===== src/rtl/ctrl_ramdrv_addrgen_pkg.sv =====
// ----------------------------------------------------------------------------
// ctrl_ramdrv_addrgen_pkg
//   Shared definitions for the RAM-driver tap address generator:
//   default widths, the sweep FSM state type and a width helper.
// ----------------------------------------------------------------------------
package ctrl_ramdrv_addrgen_pkg;

    localparam int OFFSET_WIDTH_DEF = 10;
    localparam int INDEX_WIDTH_DEF  = 4;
    localparam int TAPS_WIDTH_DEF   = 10;

    // IDLE must stay at zero so a cleared state register means "idle".
    typedef enum logic [1:0] {
        ST_IDLE = 2'd0,
        ST_READ = 2'd1,
        ST_GEN  = 2'd2,
        ST_INCR = 2'd3
    } state_t;

    function automatic int max_width(input int a, input int b);
        return (a > b) ? a : b;
    endfunction

endpackage


===== src/rtl/ctrl_ramdrv_ptr.sv =====
// ----------------------------------------------------------------------------
// ctrl_ramdrv_ptr
//   Ring pointer that walks backwards through offsets 0..length.
//   Ports:
//     clk, clr_n   clock, asynchronous active-low clear
//     load         load ptr from load_val (takes priority over dec)
//     load_val     value loaded on load
//     dec          step ptr down by one, wrapping 0 -> length
//     length       last valid ring offset
//     ptr          current ring offset
// ----------------------------------------------------------------------------
module ctrl_ramdrv_ptr #(
    parameter int OFFSET_WIDTH = 10
) (
    input  logic                    clk,
    input  logic                    clr_n,
    input  logic                    load,
    input  logic [OFFSET_WIDTH-1:0] load_val,
    input  logic                    dec,
    input  logic [OFFSET_WIDTH-1:0] length,
    output logic [OFFSET_WIDTH-1:0] ptr
);

    always_ff @(posedge clk or negedge clr_n) begin
        if (!clr_n) begin
            ptr <= '0;
        end else if (load) begin
            ptr <= load_val;
        end else if (dec) begin
            ptr <= (ptr == '0) ? length : ptr - OFFSET_WIDTH'(1);
        end
    end

endmodule


===== src/rtl/ctrl_ramdrv_addrgen.sv =====
// ----------------------------------------------------------------------------
// ctrl_ramdrv_addrgen
//   Generates one sweep of RAM tap addresses {channel, offset} for a channel
//   whose samples live in a ring buffer. The sweep reads the channel head
//   from the header store, emits up to length+1 offsets walking backwards
//   from the head with wrap, then strobes a header increment.
//   Ports:
//     clk, clr_n    clock, asynchronous active-low reset
//     start         sweep request, accepted only while idle
//     index         channel number (latched on accepted start)
//     length        last valid ring offset (latched on accepted start)
//     taps          addresses requested (latched, clamped to ring size)
//     head_offset   head from header store, used while hdr_read=1
//     hdr_index     channel presented to header store
//     hdr_read      header read strobe
//     hdr_incr      header increment strobe
//     addr          RAM address {channel, offset}
//     addr_valid    addr is valid
//     addr_ready    consumer accepts addr
//     busy          sweep in progress
//     done          one-cycle completion pulse
// ----------------------------------------------------------------------------
module ctrl_ramdrv_addrgen
    import ctrl_ramdrv_addrgen_pkg::*;
#(
    parameter int OFFSET_WIDTH = OFFSET_WIDTH_DEF,
    parameter int INDEX_WIDTH  = INDEX_WIDTH_DEF,
    parameter int TAPS_WIDTH   = TAPS_WIDTH_DEF
) (
    input  logic                                clk,
    input  logic                                clr_n,
    input  logic                                start,
    input  logic [INDEX_WIDTH-1:0]              index,
    input  logic [OFFSET_WIDTH-1:0]             length,
    input  logic [TAPS_WIDTH-1:0]               taps,
    input  logic [OFFSET_WIDTH-1:0]             head_offset,
    output logic [INDEX_WIDTH-1:0]              hdr_index,
    output logic                                hdr_read,
    output logic                                hdr_incr,
    output logic [INDEX_WIDTH+OFFSET_WIDTH-1:0] addr,
    output logic                                addr_valid,
    input  logic                                addr_ready,
    output logic                                busy,
    output logic                                done
);

    // Wide enough for both the tap count and length+1 (ring size of an
    // all-ones length) so the clamp never overflows.
    localparam int CNT_W = max_width(TAPS_WIDTH, OFFSET_WIDTH + 1);

    state_t                  state;
    logic [INDEX_WIDTH-1:0]  idx_q;
    logic [OFFSET_WIDTH-1:0] len_q;
    logic [CNT_W-1:0]        remain;
    logic [OFFSET_WIDTH-1:0] ptr;
    logic                    handshake;

    // Number of addresses actually emitted: the ring cannot supply more
    // distinct samples than its size.
    function automatic logic [CNT_W-1:0] clamp_taps(
        input logic [TAPS_WIDTH-1:0]   t,
        input logic [OFFSET_WIDTH-1:0] l
    );
        logic [CNT_W-1:0] ring;
        logic [CNT_W-1:0] tt;
        ring = CNT_W'(l) + CNT_W'(1);
        tt   = CNT_W'(t);
        return (tt < ring) ? tt : ring;
    endfunction

    assign handshake = addr_valid & addr_ready;

    // Pointer loads from the header during the read cycle (hdr_read marks it)
    // and steps back once per accepted address.
    ctrl_ramdrv_ptr #(
        .OFFSET_WIDTH(OFFSET_WIDTH)
    ) u_ptr (
        .clk      (clk),
        .clr_n    (clr_n),
        .load     (hdr_read),
        .load_val (head_offset),
        .dec      (handshake),
        .length   (len_q),
        .ptr      (ptr)
    );

    // While idle the header store sees the live index so it can be
    // pre-addressed; once busy it sees the latched channel.
    assign hdr_index = busy ? idx_q : index;

    // addr_valid is only ever set in GEN, and both fields clear on reset,
    // so gating keeps addr at zero whenever nothing is offered.
    assign addr = addr_valid ? {idx_q, ptr} : '0;

    // Sweep FSM; strobes are registered and set on the transition into the
    // state they belong to.
    always_ff @(posedge clk or negedge clr_n) begin
        if (!clr_n) begin
            state      <= ST_IDLE;
            idx_q      <= '0;
            len_q      <= '0;
            remain     <= '0;
            busy       <= 1'b0;
            hdr_read   <= 1'b0;
            hdr_incr   <= 1'b0;
            addr_valid <= 1'b0;
            done       <= 1'b0;
        end else begin
            case (state)
                ST_IDLE: begin
                    if (start) begin
                        idx_q    <= index;
                        len_q    <= length;
                        remain   <= clamp_taps(taps, length);
                        state    <= ST_READ;
                        busy     <= 1'b1;
                        hdr_read <= 1'b1;
                    end
                end
                ST_READ: begin
                    hdr_read <= 1'b0;
                    if (remain == '0) begin
                        state    <= ST_INCR;
                        hdr_incr <= 1'b1;
                        done     <= 1'b1;
                    end else begin
                        state      <= ST_GEN;
                        addr_valid <= 1'b1;
                    end
                end
                ST_GEN: begin
                    if (handshake) begin
                        remain <= remain - CNT_W'(1);
                        if (remain == CNT_W'(1)) begin
                            state      <= ST_INCR;
                            addr_valid <= 1'b0;
                            hdr_incr   <= 1'b1;
                            done       <= 1'b1;
                        end
                    end
                end
                ST_INCR: begin
                    state    <= ST_IDLE;
                    hdr_incr <= 1'b0;
                    done     <= 1'b0;
                    busy     <= 1'b0;
                end
                default: begin
                    state      <= ST_IDLE;
                    busy       <= 1'b0;
                    hdr_read   <= 1'b0;
                    hdr_incr   <= 1'b0;
                    addr_valid <= 1'b0;
                    done       <= 1'b0;
                end
            endcase
        end
    end

endmodule


===== config.mk =====
export PLATFORM = asap7
export DESIGN_NAME = ctrl_ramdrv_addrgen
export DESIGN_NICKNAME = d
export VERILOG_FILES = /design/src/rtl/ctrl_ramdrv_addrgen_pkg.sv /design/src/rtl/ctrl_ramdrv_ptr.sv /design/src/rtl/ctrl_ramdrv_addrgen.sv
export SDC_FILE = /design/constraint.sdc
export NUM_CORES = 1
export LEC_CHECK = 0
export BUFFER_PORTS_ARGS = -buffer_cell BUFx3_ASAP7_75t_R
export CAP_MARGIN = 20
export CORE_MARGIN = 1
export CORE_UTILIZATION = 40
export CORNER = WC
export DETAILED_ROUTE_END_ITERATION = 10
export REMOVE_ABC_BUFFERS = 1
export SYNTH_ARGS = -nofsm -noshare
export SYNTH_HDL_FRONTEND = slang
export SYNTH_SLANG_ARGS = --single-unit

===== constraint.sdc =====
# times in ps, capacitances in fF
create_clock -name clk -period 1090 [get_ports clk]
set_clock_uncertainty 15 [all_clocks]
set_input_delay 163.5 -clock clk [delete_from_list [all_inputs] [get_ports clk]]
set_output_delay 163.5 -clock clk [all_outputs]
set_load 2 [all_outputs]

==> results.py, run 1 <==
metrics = {
    "cts": {
        "postCtsSetupBuffers": 0,
        "h-tree-depth": 2,
        "path_clk_slew_ps": 37,
        "root_buffer": "BUFx4",
        "clk_path_buf_depth": 2,
        "clkLatencyLatePin_ps": 82,
        "clock-sinks": 41,
        "cts_tree": "built",
        "cts_resized": 0,
        "cts_inserted_buffers": 5,
        "cts_hold_buf": 0,
    },
    "floorplan": {
        "coreArea_sq_um": 113.2,
        "die_area_sq_um": 163.5,
        "rows": 39,
        "num_io_pins": 61,
        "initial_core_util": 0.4114,
        "dieWidth_um": 12.79,
        "die_h_um": 12.79,
    },
    "power": {
        "peakVddDrop_mv": 1.506,
        "power.density_mw_per_mm2": 3882,
        "p_leak_nw": 506.1,
        "seqPwrFrac": 0.393,
        "clkPwrFrac": 0.097,
        "power.switching_w": 0.00008191,
        "p_int_w": 0.0001300,
        "sw_frac_of_total": 0.3855,
        "pwr-share-comb": 0.510,
    },
    "setup_path": {
        "critPathArrivalTime_ps": 707,
        "cp_slowest_cell": "AND4x1",
        "path_delay_family": "compound AO/OA/AOI/OAI gates",
        "critPathKind": "in -> reg",
        "cpPeakStageDelay_ps": 93,
        "crit_path_max_fanout": 10,
        "crit_path_start_kind": "primary input",
        "crit_buf_inv": 1,
        "critPathRequiredTime_ps": 1151,
        "cp_cell_sequence": "BUFx3 > AND4x1 > XNOR2x2 > AO22x1 > AO21x1 > AOI211x1 > NOR2x2 > OA21x2 > OA211x2",
        "crit_path_end_kind": "register",
    },
    "global_route": {
        "grt_pass1_vias": 3289,
        "grt_remaining_overflow": 0,
        "grt_pass1_wl_um": 1614,
        "grt_start_max_net_pins": 42,
        "grtUsageTotal": 0.07566,
    },
    "drt": {
        "detailedRoute.firstPassIterationCount": 4,
        "antenna_left": 0,
        "wirelength_um": 1001,
        "routed-via-count": 3485,
        "post_drt_wl_per_cell_um": 1.925,
        "drc": 0,
        "first_iter_violations": 102,
        "viasPerCell": 6.702,
    },
    "logic_synthesis": {
        "synth.top_cells.by_area": "DFFASRHQNx1 33%, AO21x1 9.6%, NOR2x1 6.8%",
        "synthArstFlopShare": 1.000,
        "synth_seq_area_share": 0.3339,
        "synthFlopType": "DFFASRHQNx1",
        "syn-cell-area_sq_um": 46.55,
        "netlist-cell-type-count": 41,
        "synth-seq-cells": 41,
        "avgSynthCellArea_sq_um": 0.1300,
        "yosys_warnings": 1,
        "postSynthCellCount": 358,
        "synth_top_cell_by_area": "DFFASRHQNx1",
        "synth.top_cell.area_share": 0.3339,
    },
    "layout": {
        "syn2layout_area_growth_pct": 17.57,
        "diodes": 0,
        "nNetsFinal": 481,
        "layout-drive-gt1-share": 0.3484,
    },
    "placement": {
        "gp_congestion": 0.5298,
        "port_buffers": 60,
        "dp_hpwl_um": 776.7,
    },
    "sta": {
        "finalSetupTns_ps": 0,
        "final_max_slew_viol_count": 0,
        "finalHoldViolCount": 0,
        "max_slew_margin": 0.2027,
        "fmax_ghz": 1.547,
        "fin_crit_sh": 0.5930,
        "setup_viol": 0,
        "rsz0062_at_grt": "false",
        "worst_pin_slew_ps": 255.1,
        "fin_crit_ps": 646.4,
        "hold-worst-slack_ps": 89.08,
    },
    "hold_path": {
        "hold_path.class": "in -> async",
    },
    "status": {
        "outcome": "completed",
    },
    "job": {
        "cap_violations": 0,
    },
}
worst register-to-register path, delay by kind of cell (launching register included):
kind	cells	stage delay, ps
simple gates	4	278
flops	1	130
buf+inv	1	13
compound gates	3	110
cells in the final DEF, fill, tap and decap left out, types with 8 or more instances in the layout:
cell type,count
XNOR2x2,12
TIEHIx1,41
INVx1,27
AOI21x1,9
DFFASRHQNx1,41
OR3x1,9
AND3x1,15
OA21x2,29
NAND2x1,22
OAI21x1,9
NOR2x1,36
OR2x2,8
AND2x2,13
AO21x1,51
BUFx3,60
state kept, by name, summed over array words and instances (netlist names):
register,cells
done,1
u_ptr.ptr,10
addr_valid,1
idx_q,4
remain,11
hdr_read,1
state,2
len_q,10
busy,1
cell families (layout without fill, tap and decap cells):
family          after synthesis  count (layout)  share of synthesized area
compound gates              126             126                     0.2881
simple gates                121             121                     0.2484
buf+inv                      51              95                    0.06733
flops                        41              41                     0.3339
xor+xnor                     17              17                    0.05857
fa+ha+maj                     1               1                   0.002819
other cells                   1              41                  0.0009396
routing by layer:
metal	GRT usage	part of all wire	wire [um]
M2	0.1740	0.40	397
M3	0.1576	0.50	502
M4	0.01846	0.071	71
M5	0.01781	0.029	29
M6	0	0	0
M7	0	0	0
cell type report:
| cell class | instances | area (sq um) |
|---|---|---|
| flip-flops and latches | 41 | 15.54 |
| clock buffers | 6 | 0.7144 |
| repair buffers | 62 | 5.395 |
| tie cells | 41 | 1.793 |
| inverters | 27 | 1.181 |
| fillers | 628 | 58.42 |
| multi-input cells | 265 | 27.83 |
| well taps | 78 | 2.274 |
final timing paths:
kind | cells past startpoint | slack [ps] | end | startpoint
max in group asynchronous | 1 | 914 | hdr_read | clr_n
worst max register to register | 8 | 542 | u_ptr.ptr[0] | u_ptr.ptr[0]
worst max-delay path | 9 | 444 | remain[9] | length[1]
worst min register to register | 2 | 91 | len_q[9] | len_q[9]
worst min-delay path | 1 | 89 | remain[10] | clr_n
min in group clk | 3 | 90 | u_ptr.ptr[1] | head_offset[1]
synthesized netlist by cell type (5+ instances only):
library cell / n
AO21x1: 51
DFFASRHQNx1: 41
NOR2x1: 36
OA21x2: 29
INVx1: 27
NAND2x1: 22
BUFx2: 20
AND3x1: 15
AND2x2: 13
XNOR2x2: 12
AOI21x1: 9
OAI21x1: 9
OR3x1: 9
OR2x2: 8
AO32x1: 6
OA211x2: 6
XOR2x2: 5
power groups by stage:
| stage | logic, W | clock network [W] | registers, W |
|---|---|---|---|
| floorplan | 0.0000826 | 0 | 0.0000805 |
| global placement | 0.000108 | 0 | 0.0000843 |
| detailed placement | 0.000109 | 0 | 0.0000847 |
| CTS | 0.000109 | 0.0000209 | 0.0000837 |
| global route | 0.000114 | 0.0000219 | 0.0000856 |
| finish | 0.000108 | 0.0000205 | 0.0000835 |
per-stage QoR:
step	instances	setup WS (ps)	power, W	utilization	area [sq um]
final	520	443.6	0.0002125	0.4837	54.73
after global routing	520	427.2	0.0002220	0.4837	54.73
after CTS	520	449.2	0.0002138	0.4837	54.73
after detailed placement	514	358.7	0.0001936	0.4774	54.02
after global placement	514	366.6	0.0001926	0.4774	54.02
after floorplan	374	431.6	0.0001631	-	46.35
(Power assumes the default switching activity.)
==> inputs of run 2 (changes only) <==
==> constraint.sdc (replaced) <==
# times in ps, capacitances in fF
create_clock -name clk -period 580 [get_ports clk]
set_clock_uncertainty 15 [all_clocks]
set_input_delay 87 -clock clk [delete_from_list [all_inputs] [get_ports clk]]
set_output_delay 87 -clock clk [all_outputs]
set_load 2 [all_outputs]
==> run 2 against run 1 <==
Against the previous run:
- non-clock buffer count increased by 24
- clock power rose by 95%
- power is 91% higher
- register-to-register slack worse by 480 ps
- via count increased by 5.0%
- critical path depth rose by 1
- flip-flop and latch count stayed put
- count of clock-buffer cells in the layout up 1
- cell area is 3.6% higher
- utilization increased by 1.7 points
- sequential share of layout area decreased by 0.99 points
- largest power group unchanged
==> results.py, run 2 (same netlist as run 1, synthesis figures left out) <==
metrics = {
    "status": {
        "outcome": "completed",
    },
    "cts": {
        "path_clk_slew_ps": 35,
        "cts_inserted_buffers": 5,
        "clk_path_buf_depth": 2,
        "root_buffer": "BUFx4",
        "cts_resized": 0,
        "clkLatencyLatePin_ps": 81,
        "cts_tree": "built",
        "clock-sinks": 41,
        "postCtsSetupBuffers": 0,
        "h-tree-depth": 2,
        "cts_hold_buf": 0,
    },
    "power": {
        "power.total_w": 0.0004066,
        "p_leak_nw": 538.8,
        "peakVddDrop_mv": 2.935,
        "power.density_mw_per_mm2": 7172,
    },
    "global_route": {
        "grt_start_max_net_pins": 42,
        "grt_pass1_vias": 3533,
        "grt_remaining_overflow": 0,
        "grt_pass1_wl_um": 1646,
        "grtUsageTotal": 0.07699,
    },
    "layout": {
        "largestRegisters": "remain (11), len_q (10), u_ptr.ptr (10)",
        "largest_register": "remain",
        "fillers": 626,
        "nNetsFinal": 505,
        "layout-drive-gt1-share": 0.3846,
        "layout_common_cells": "62 x BUFx3, 51 x AO21x1, 41 x DFFASRHQNx1, 41 x TIEHIx1, 36 x NOR2x1",
        "multi_input_area_sq_um": 27.83,
        "diodes": 0,
        "syn2layout_area_growth_pct": 21.80,
        "largest_reg_flops": 11,
        "final_common_cell": "BUFx3",
        "instances_no_fill": 546,
        "register_area_sq_um": 15.54,
    },
    "sta": {
        "fmax_ghz": 1.922,
        "fin_crit_sh": 0.8971,
        "hold-worst-slack_ps": 11.39,
        "final_max_slew_viol_count": 0,
        "worst_pin_slew_ps": 198.5,
        "finalHoldViolCount": 0,
        "fin_crit_ps": 520.3,
        "rsz0062_at_grt": "false",
        "max_slew_margin": 0.3798,
        "setup_viol": 0,
    },
    "setup_path": {
        "critPathKind": "in -> reg",
        "cp_slowest_cell": "AND4x1",
        "worstRegToRegCells": 8,
        "crit_path_max_fanout": 9,
        "cp_cell_sequence": "BUFx3 > AND4x1 > AND2x2 > XNOR2x2 > OA221x2 > NOR2x1 > BUFx2 > OR3x1 > OA21x2 > AO21x1",
        "critPathRequiredTime_ps": 617,
        "path_delay_family": "simple AND/OR/NAND/NOR gates",
        "critPathArrivalTime_ps": 557,
        "r2r_end": "remain[10]",
        "crit_path_end_kind": "register",
        "reg2reg_from": "remain[2]",
        "startpoint": "length[3]",
        "r2r_slack_ps": 64,
        "cpPeakStageDelay_ps": 88,
        "crit_path_start_kind": "primary input",
        "crit_buf_inv": 2,
    },
    "placement": {
        "gp_congestion": 0.5382,
        "dp_hpwl_um": 808.3,
        "port_buffers": 60,
        "dp_cells": 538,
    },
    "floorplan": {
        "coreArea_sq_um": 113.2,
        "initial_core_util": 0.4114,
        "dieWidth_um": 12.79,
        "die_area_sq_um": 163.5,
        "die_h_um": 12.79,
        "num_io_pins": 61,
        "rows": 39,
    },
    "drt": {
        "routed-via-count": 3660,
        "drc": 0,
        "post_drt_wl_per_cell_um": 1.883,
        "viasPerCell": 6.703,
        "detailedRoute.firstPassIterationCount": 4,
        "first_iter_violations": 101,
        "wirelength_um": 1028,
        "antenna_left": 0,
    },
    "hold_path": {
        "hold_path_end": "u_ptr.ptr[1]",
        "hold_path.class": "in -> reg",
        "worstHoldStart": "head_offset[1]",
        "min_delay_path_depth": 3,
    },
    "job": {
        "cap_violations": 0,
    },
}
==> run 2: worst max-delay path by stage <==
stage / slack, ps / to / cells after the start
finish: 60 / remain[5] / 10
global route: 46 / remain[10] / 8
CTS: 64 / remain[10] / 8
detailed placement: -21 / remain[5] / 10
global placement: -13 / remain[5] / 10
floorplan: -8 / remain[10] / 7
==> run 2: report_power, final <==
part / total [W] / internal (W) / switching [W]
combinational: 0.000220 / 0.000120 / 0.0000989
clock: 0.0000399 / 0.0000186 / 0.0000213
sequential: 0.000147 / 0.000111 / 0.0000361
total: 0.000407 / 0.000250 / 0.000156
==> run 2: metrics by stage <==
stage            util  cell area, sq um  TNS (ps)  setup slack [ps]
2_1_floorplan       -             46.35    -9.863            -7.950
3_3_place_gp   0.4938             55.87    -40.71            -13.50
3_5_place_dp   0.4938             55.87    -109.4            -21.17
4_1_cts        0.5011             56.70         0             64.04
5_1_grt        0.5011             56.70         0             46.50
6_report       0.5011             56.70         0             59.69
==> run 2: cell type report <==
class	instances	area share
Tap cell	78	0.04011
Tie cell	41	0.03163
Clock buffer	7	0.01337
Multi-Input combinational cell	265	0.4909
Sequential cell	41	0.2741
Inverter	27	0.02083
Clock inverter	1	0.001286
Timing Repair Buffer	86	0.1278
==> run 2: routing by layer <==
metal | part of all wire | wire (um) | up-vias | global-route usage
M1 | - | - | 1429 | -
M5 | 0.026 | 27 | 0 | 0.01881
M7 | 0 | 0 | - | 0
M6 | 0 | 0 | 0 | 0
M3 | 0.51 | 520 | 200 | 0.1608
M4 | 0.086 | 88 | 32 | 0.01749
M2 | 0.38 | 392 | 1999 | 0.1772
==> run 2: worst reg2reg max path, stage delays in order, from the launching register on <==
cell	delay, ps
DFFASRHQNx1	100
AND3x1	58
AND3x1	59
AND3x1	59
AND2x2	51
NAND2x1	21
OR3x1	51
XOR2x2	52
AND2x2	28
==> inputs of run 3 (changes only) <==
--- a/config.mk
+++ b/config.mk
@@ -8,9 +8,10 @@
 export BUFFER_PORTS_ARGS = -buffer_cell BUFx3_ASAP7_75t_R
 export CAP_MARGIN = 20
 export CORE_MARGIN = 1
-export CORE_UTILIZATION = 40
+export CORE_UTILIZATION = 62
 export CORNER = WC
 export DETAILED_ROUTE_END_ITERATION = 10
+export PLACE_DENSITY = 0.88
 export REMOVE_ABC_BUFFERS = 1
 export SYNTH_ARGS = -nofsm -noshare
 export SYNTH_HDL_FRONTEND = slang
==> constraint.sdc (replaced) <==
# times in ps, capacitances in fF
create_clock -name clk -period 600 [get_ports clk]
set_clock_uncertainty 15 [all_clocks]
set_input_delay 90 -clock clk [delete_from_list [all_inputs] [get_ports clk]]
set_output_delay 90 -clock clk [all_outputs]
set_load 2 [all_outputs]
==> run 3 against run 2 <==
Against the previous run:
- utilization grew 27 points
- combinational power shrank 7%
- sequential power about the same
- flip-flop and latch count is the same
- non-clock buffer count shrank 7
- final cell count is 4.2% lower
- register-to-register slack lost 2 ps
- worst hold slack worse by 6.4 ps
- largest power group unchanged
==> results.py, run 3 (same netlist as run 1, synthesis figures left out) <==
metrics = {
    "status": {
        "outcome": "completed",
    },
    "drt": {
        "wirelength_um": 948,
        "post_drt_wl_per_cell_um": 1.813,
        "detailedRoute.firstPassIterationCount": 4,
        "m2Wirelength_um": 320,
        "routed-via-count": 3683,
        "dr_wl_m4_um": 114,
        "first_iter_violations": 71,
        "drc": 0,
        "antenna_left": 0,
        "wl_m3_um": 476,
        "viasPerCell": 7.042,
    },
    "hold_path": {
        "hold_path.class": "in -> reg",
        "worstHoldStart": "head_offset[8]",
    },
    "power": {
        "p_int_w": 0.0002384,
        "sw_frac_of_total": 0.3896,
        "peakVddDrop_mv": 1.898,
        "power.density_mw_per_mm2": 7025,
        "power.switching_w": 0.0001525,
        "seqPwrFrac": 0.376,
        "p_leak_nw": 533.7,
        "pwr-share-comb": 0.523,
        "clkPwrFrac": 0.102,
    },
    "cts": {
        "cts_resized": 0,
        "h-tree-depth": 2,
        "cts_hold_buf": 0,
        "clkLatencyLatePin_ps": 84,
        "cts_tree": "built",
        "clk_path_buf_depth": 2,
        "clock-sinks": 41,
        "cts_inserted_buffers": 5,
        "postCtsSetupBuffers": 0,
        "root_buffer": "BUFx2",
        "path_clk_slew_ps": 65,
    },
    "global_route": {
        "grt_pass1_wl_um": 1568,
        "grt_remaining_overflow": 0,
        "grt_start_max_net_pins": 42,
        "grt_pass1_vias": 3453,
        "grtUsageTotal": 0.1053,
    },
    "setup_path": {
        "cp_slowest_cell": "DFFASRHQNx1",
        "cpPeakStageDelay_ps": 120,
        "crit_path_end_kind": "register",
        "crit_path_start_kind": "register",
        "reg2reg_from": "remain[1]",
        "critPathRequiredTime_ps": 650,
        "cp_cell_sequence": "AND3x1 > AND3x1 > AND3x1 > AND2x2 > NAND2x1 > OR3x1 > XOR2x2 > AND2x2",
        "crit_path_max_fanout": 5,
        "critPathArrivalTime_ps": 587,
        "startpoint": "remain[1]",
        "critPathKind": "reg -> reg",
        "cp_common_cell": "AND3x1",
    },
    "layout": {
        "largest_reg_flops": 11,
        "layout-drive-gt1-share": 0.3753,
        "final_common_cell": "BUFx3",
        "instances_no_fill": 523,
        "diodes": 0,
        "nNetsFinal": 498,
        "multi_input_area_sq_um": 27.83,
        "largest_register": "remain",
        "fillers": 394,
        "layout_common_cells": "60 x BUFx3, 51 x AO21x1, 41 x DFFASRHQNx1, 41 x TIEHIx1, 36 x NOR2x1",
        "fin_util": 0.7754,
        "largestRegisters": "remain (11), len_q (10), u_ptr.ptr (10)",
        "register_area_sq_um": 15.54,
        "syn2layout_area_growth_pct": 19.70,
    },
    "floorplan": {
        "coreArea_sq_um": 71.86,
        "dieWidth_um": 10.67,
        "num_io_pins": 61,
        "rows": 31,
        "initial_core_util": 0.6478,
        "die_h_um": 10.67,
        "die_area_sq_um": 113.7,
    },
    "placement": {
        "port_buffers": 60,
        "gp_congestion": 0.5657,
        "dp_cells": 515,
        "dp_hpwl_um": 753,
    },
    "sta": {
        "fmax_ghz": 1.861,
        "rsz0062_at_grt": "false",
        "fin_crit_ps": 537.3,
        "max_slew_margin": 0.3881,
        "worst_pin_slew_ps": 195.8,
        "finalHoldViolCount": 0,
        "setup_viol": 0,
        "fin_crit_sh": 0.8956,
        "final_max_slew_viol_count": 0,
    },
    "job": {
        "cap_violations": 0,
    },
}
==> run 3: changes by cell type in the layout (fill, tap and decap cells not counted) <==
cell / before / now
BUFx3: 62 / 60
BUFx2: 24 / 23
INVx3: 1 / 0
INVx4: 0 / 1
BUFx8: 1 / 0
BUFx4: 5 / 0
BUFx10: 0 / 2
==> run 3: power groups by stage <==
stage / Combinational, W / Sequential [W] / Clock, W
after floorplan: 0.000150 / 0.000146 / 0
after global placement: 0.000200 / 0.000148 / 0
after detailed placement: 0.000204 / 0.000149 / 0
after CTS: 0.000204 / 0.000147 / 0.0000399
after global routing: 0.000214 / 0.000150 / 0.0000418
final: 0.000205 / 0.000147 / 0.0000398
==> run 3: path summary, 6_finish.rpt <==
check,endpoint,slack (ps),cells past startpoint
worst max-delay path,remain[10],63,8
worst min-delay path,u_ptr.ptr[8],5,2
worst max register to register,remain[10],63,8
worst min register to register,u_ptr.ptr[6],87,2
max in group asynchronous,idx_q[3],502,1
min in group asynchronous,remain[10],9,1
==> run 3: area by class of cell <==
type	instances	area share
Timing Repair Buffer	79	0.1204
Inverter	27	0.02119
Tap cell	62	0.03244
Tie cell	41	0.03218
Sequential cell	41	0.2789
Clock inverter	1	0.001570
Multi-Input combinational cell	265	0.4995
Clock buffer	7	0.01387
==> run 3: metrics by stage <==
stage | power (W) | hold slack (ps) | cell area (sq um) | TNS, ps | setup slack (ps)
detailed placement | 0.0003524 | 89.69 | 54.86 | -28.23 | -7.986
global route | 0.0004056 | 0.3278 | 55.72 | 0 | 49.35
finish | 0.0003914 | 4.984 | 55.72 | 0 | 62.65
global placement | 0.0003475 | 87.70 | 54.86 | -0.6814 | -0.6814
CTS | 0.0003909 | 5.070 | 55.72 | 0 | 65.95
floorplan | 0.0002959 | 46.75 | 46.35 | 0 | 12.05
==> run 3: critical path, delay by kind of cell (launching register included) <==
kind          cells  cell delay (ps)
flops             1              120
simple gates      7              332
xor+xnor          1               51
==> run 3: layer usage <==
metal	global-route usage	share of wire
M5	0.03038	0.038
M4	0.02164	0.12
M7	0	0
M6	0	0
M3	0.2260	0.50
M2	0.2329	0.34
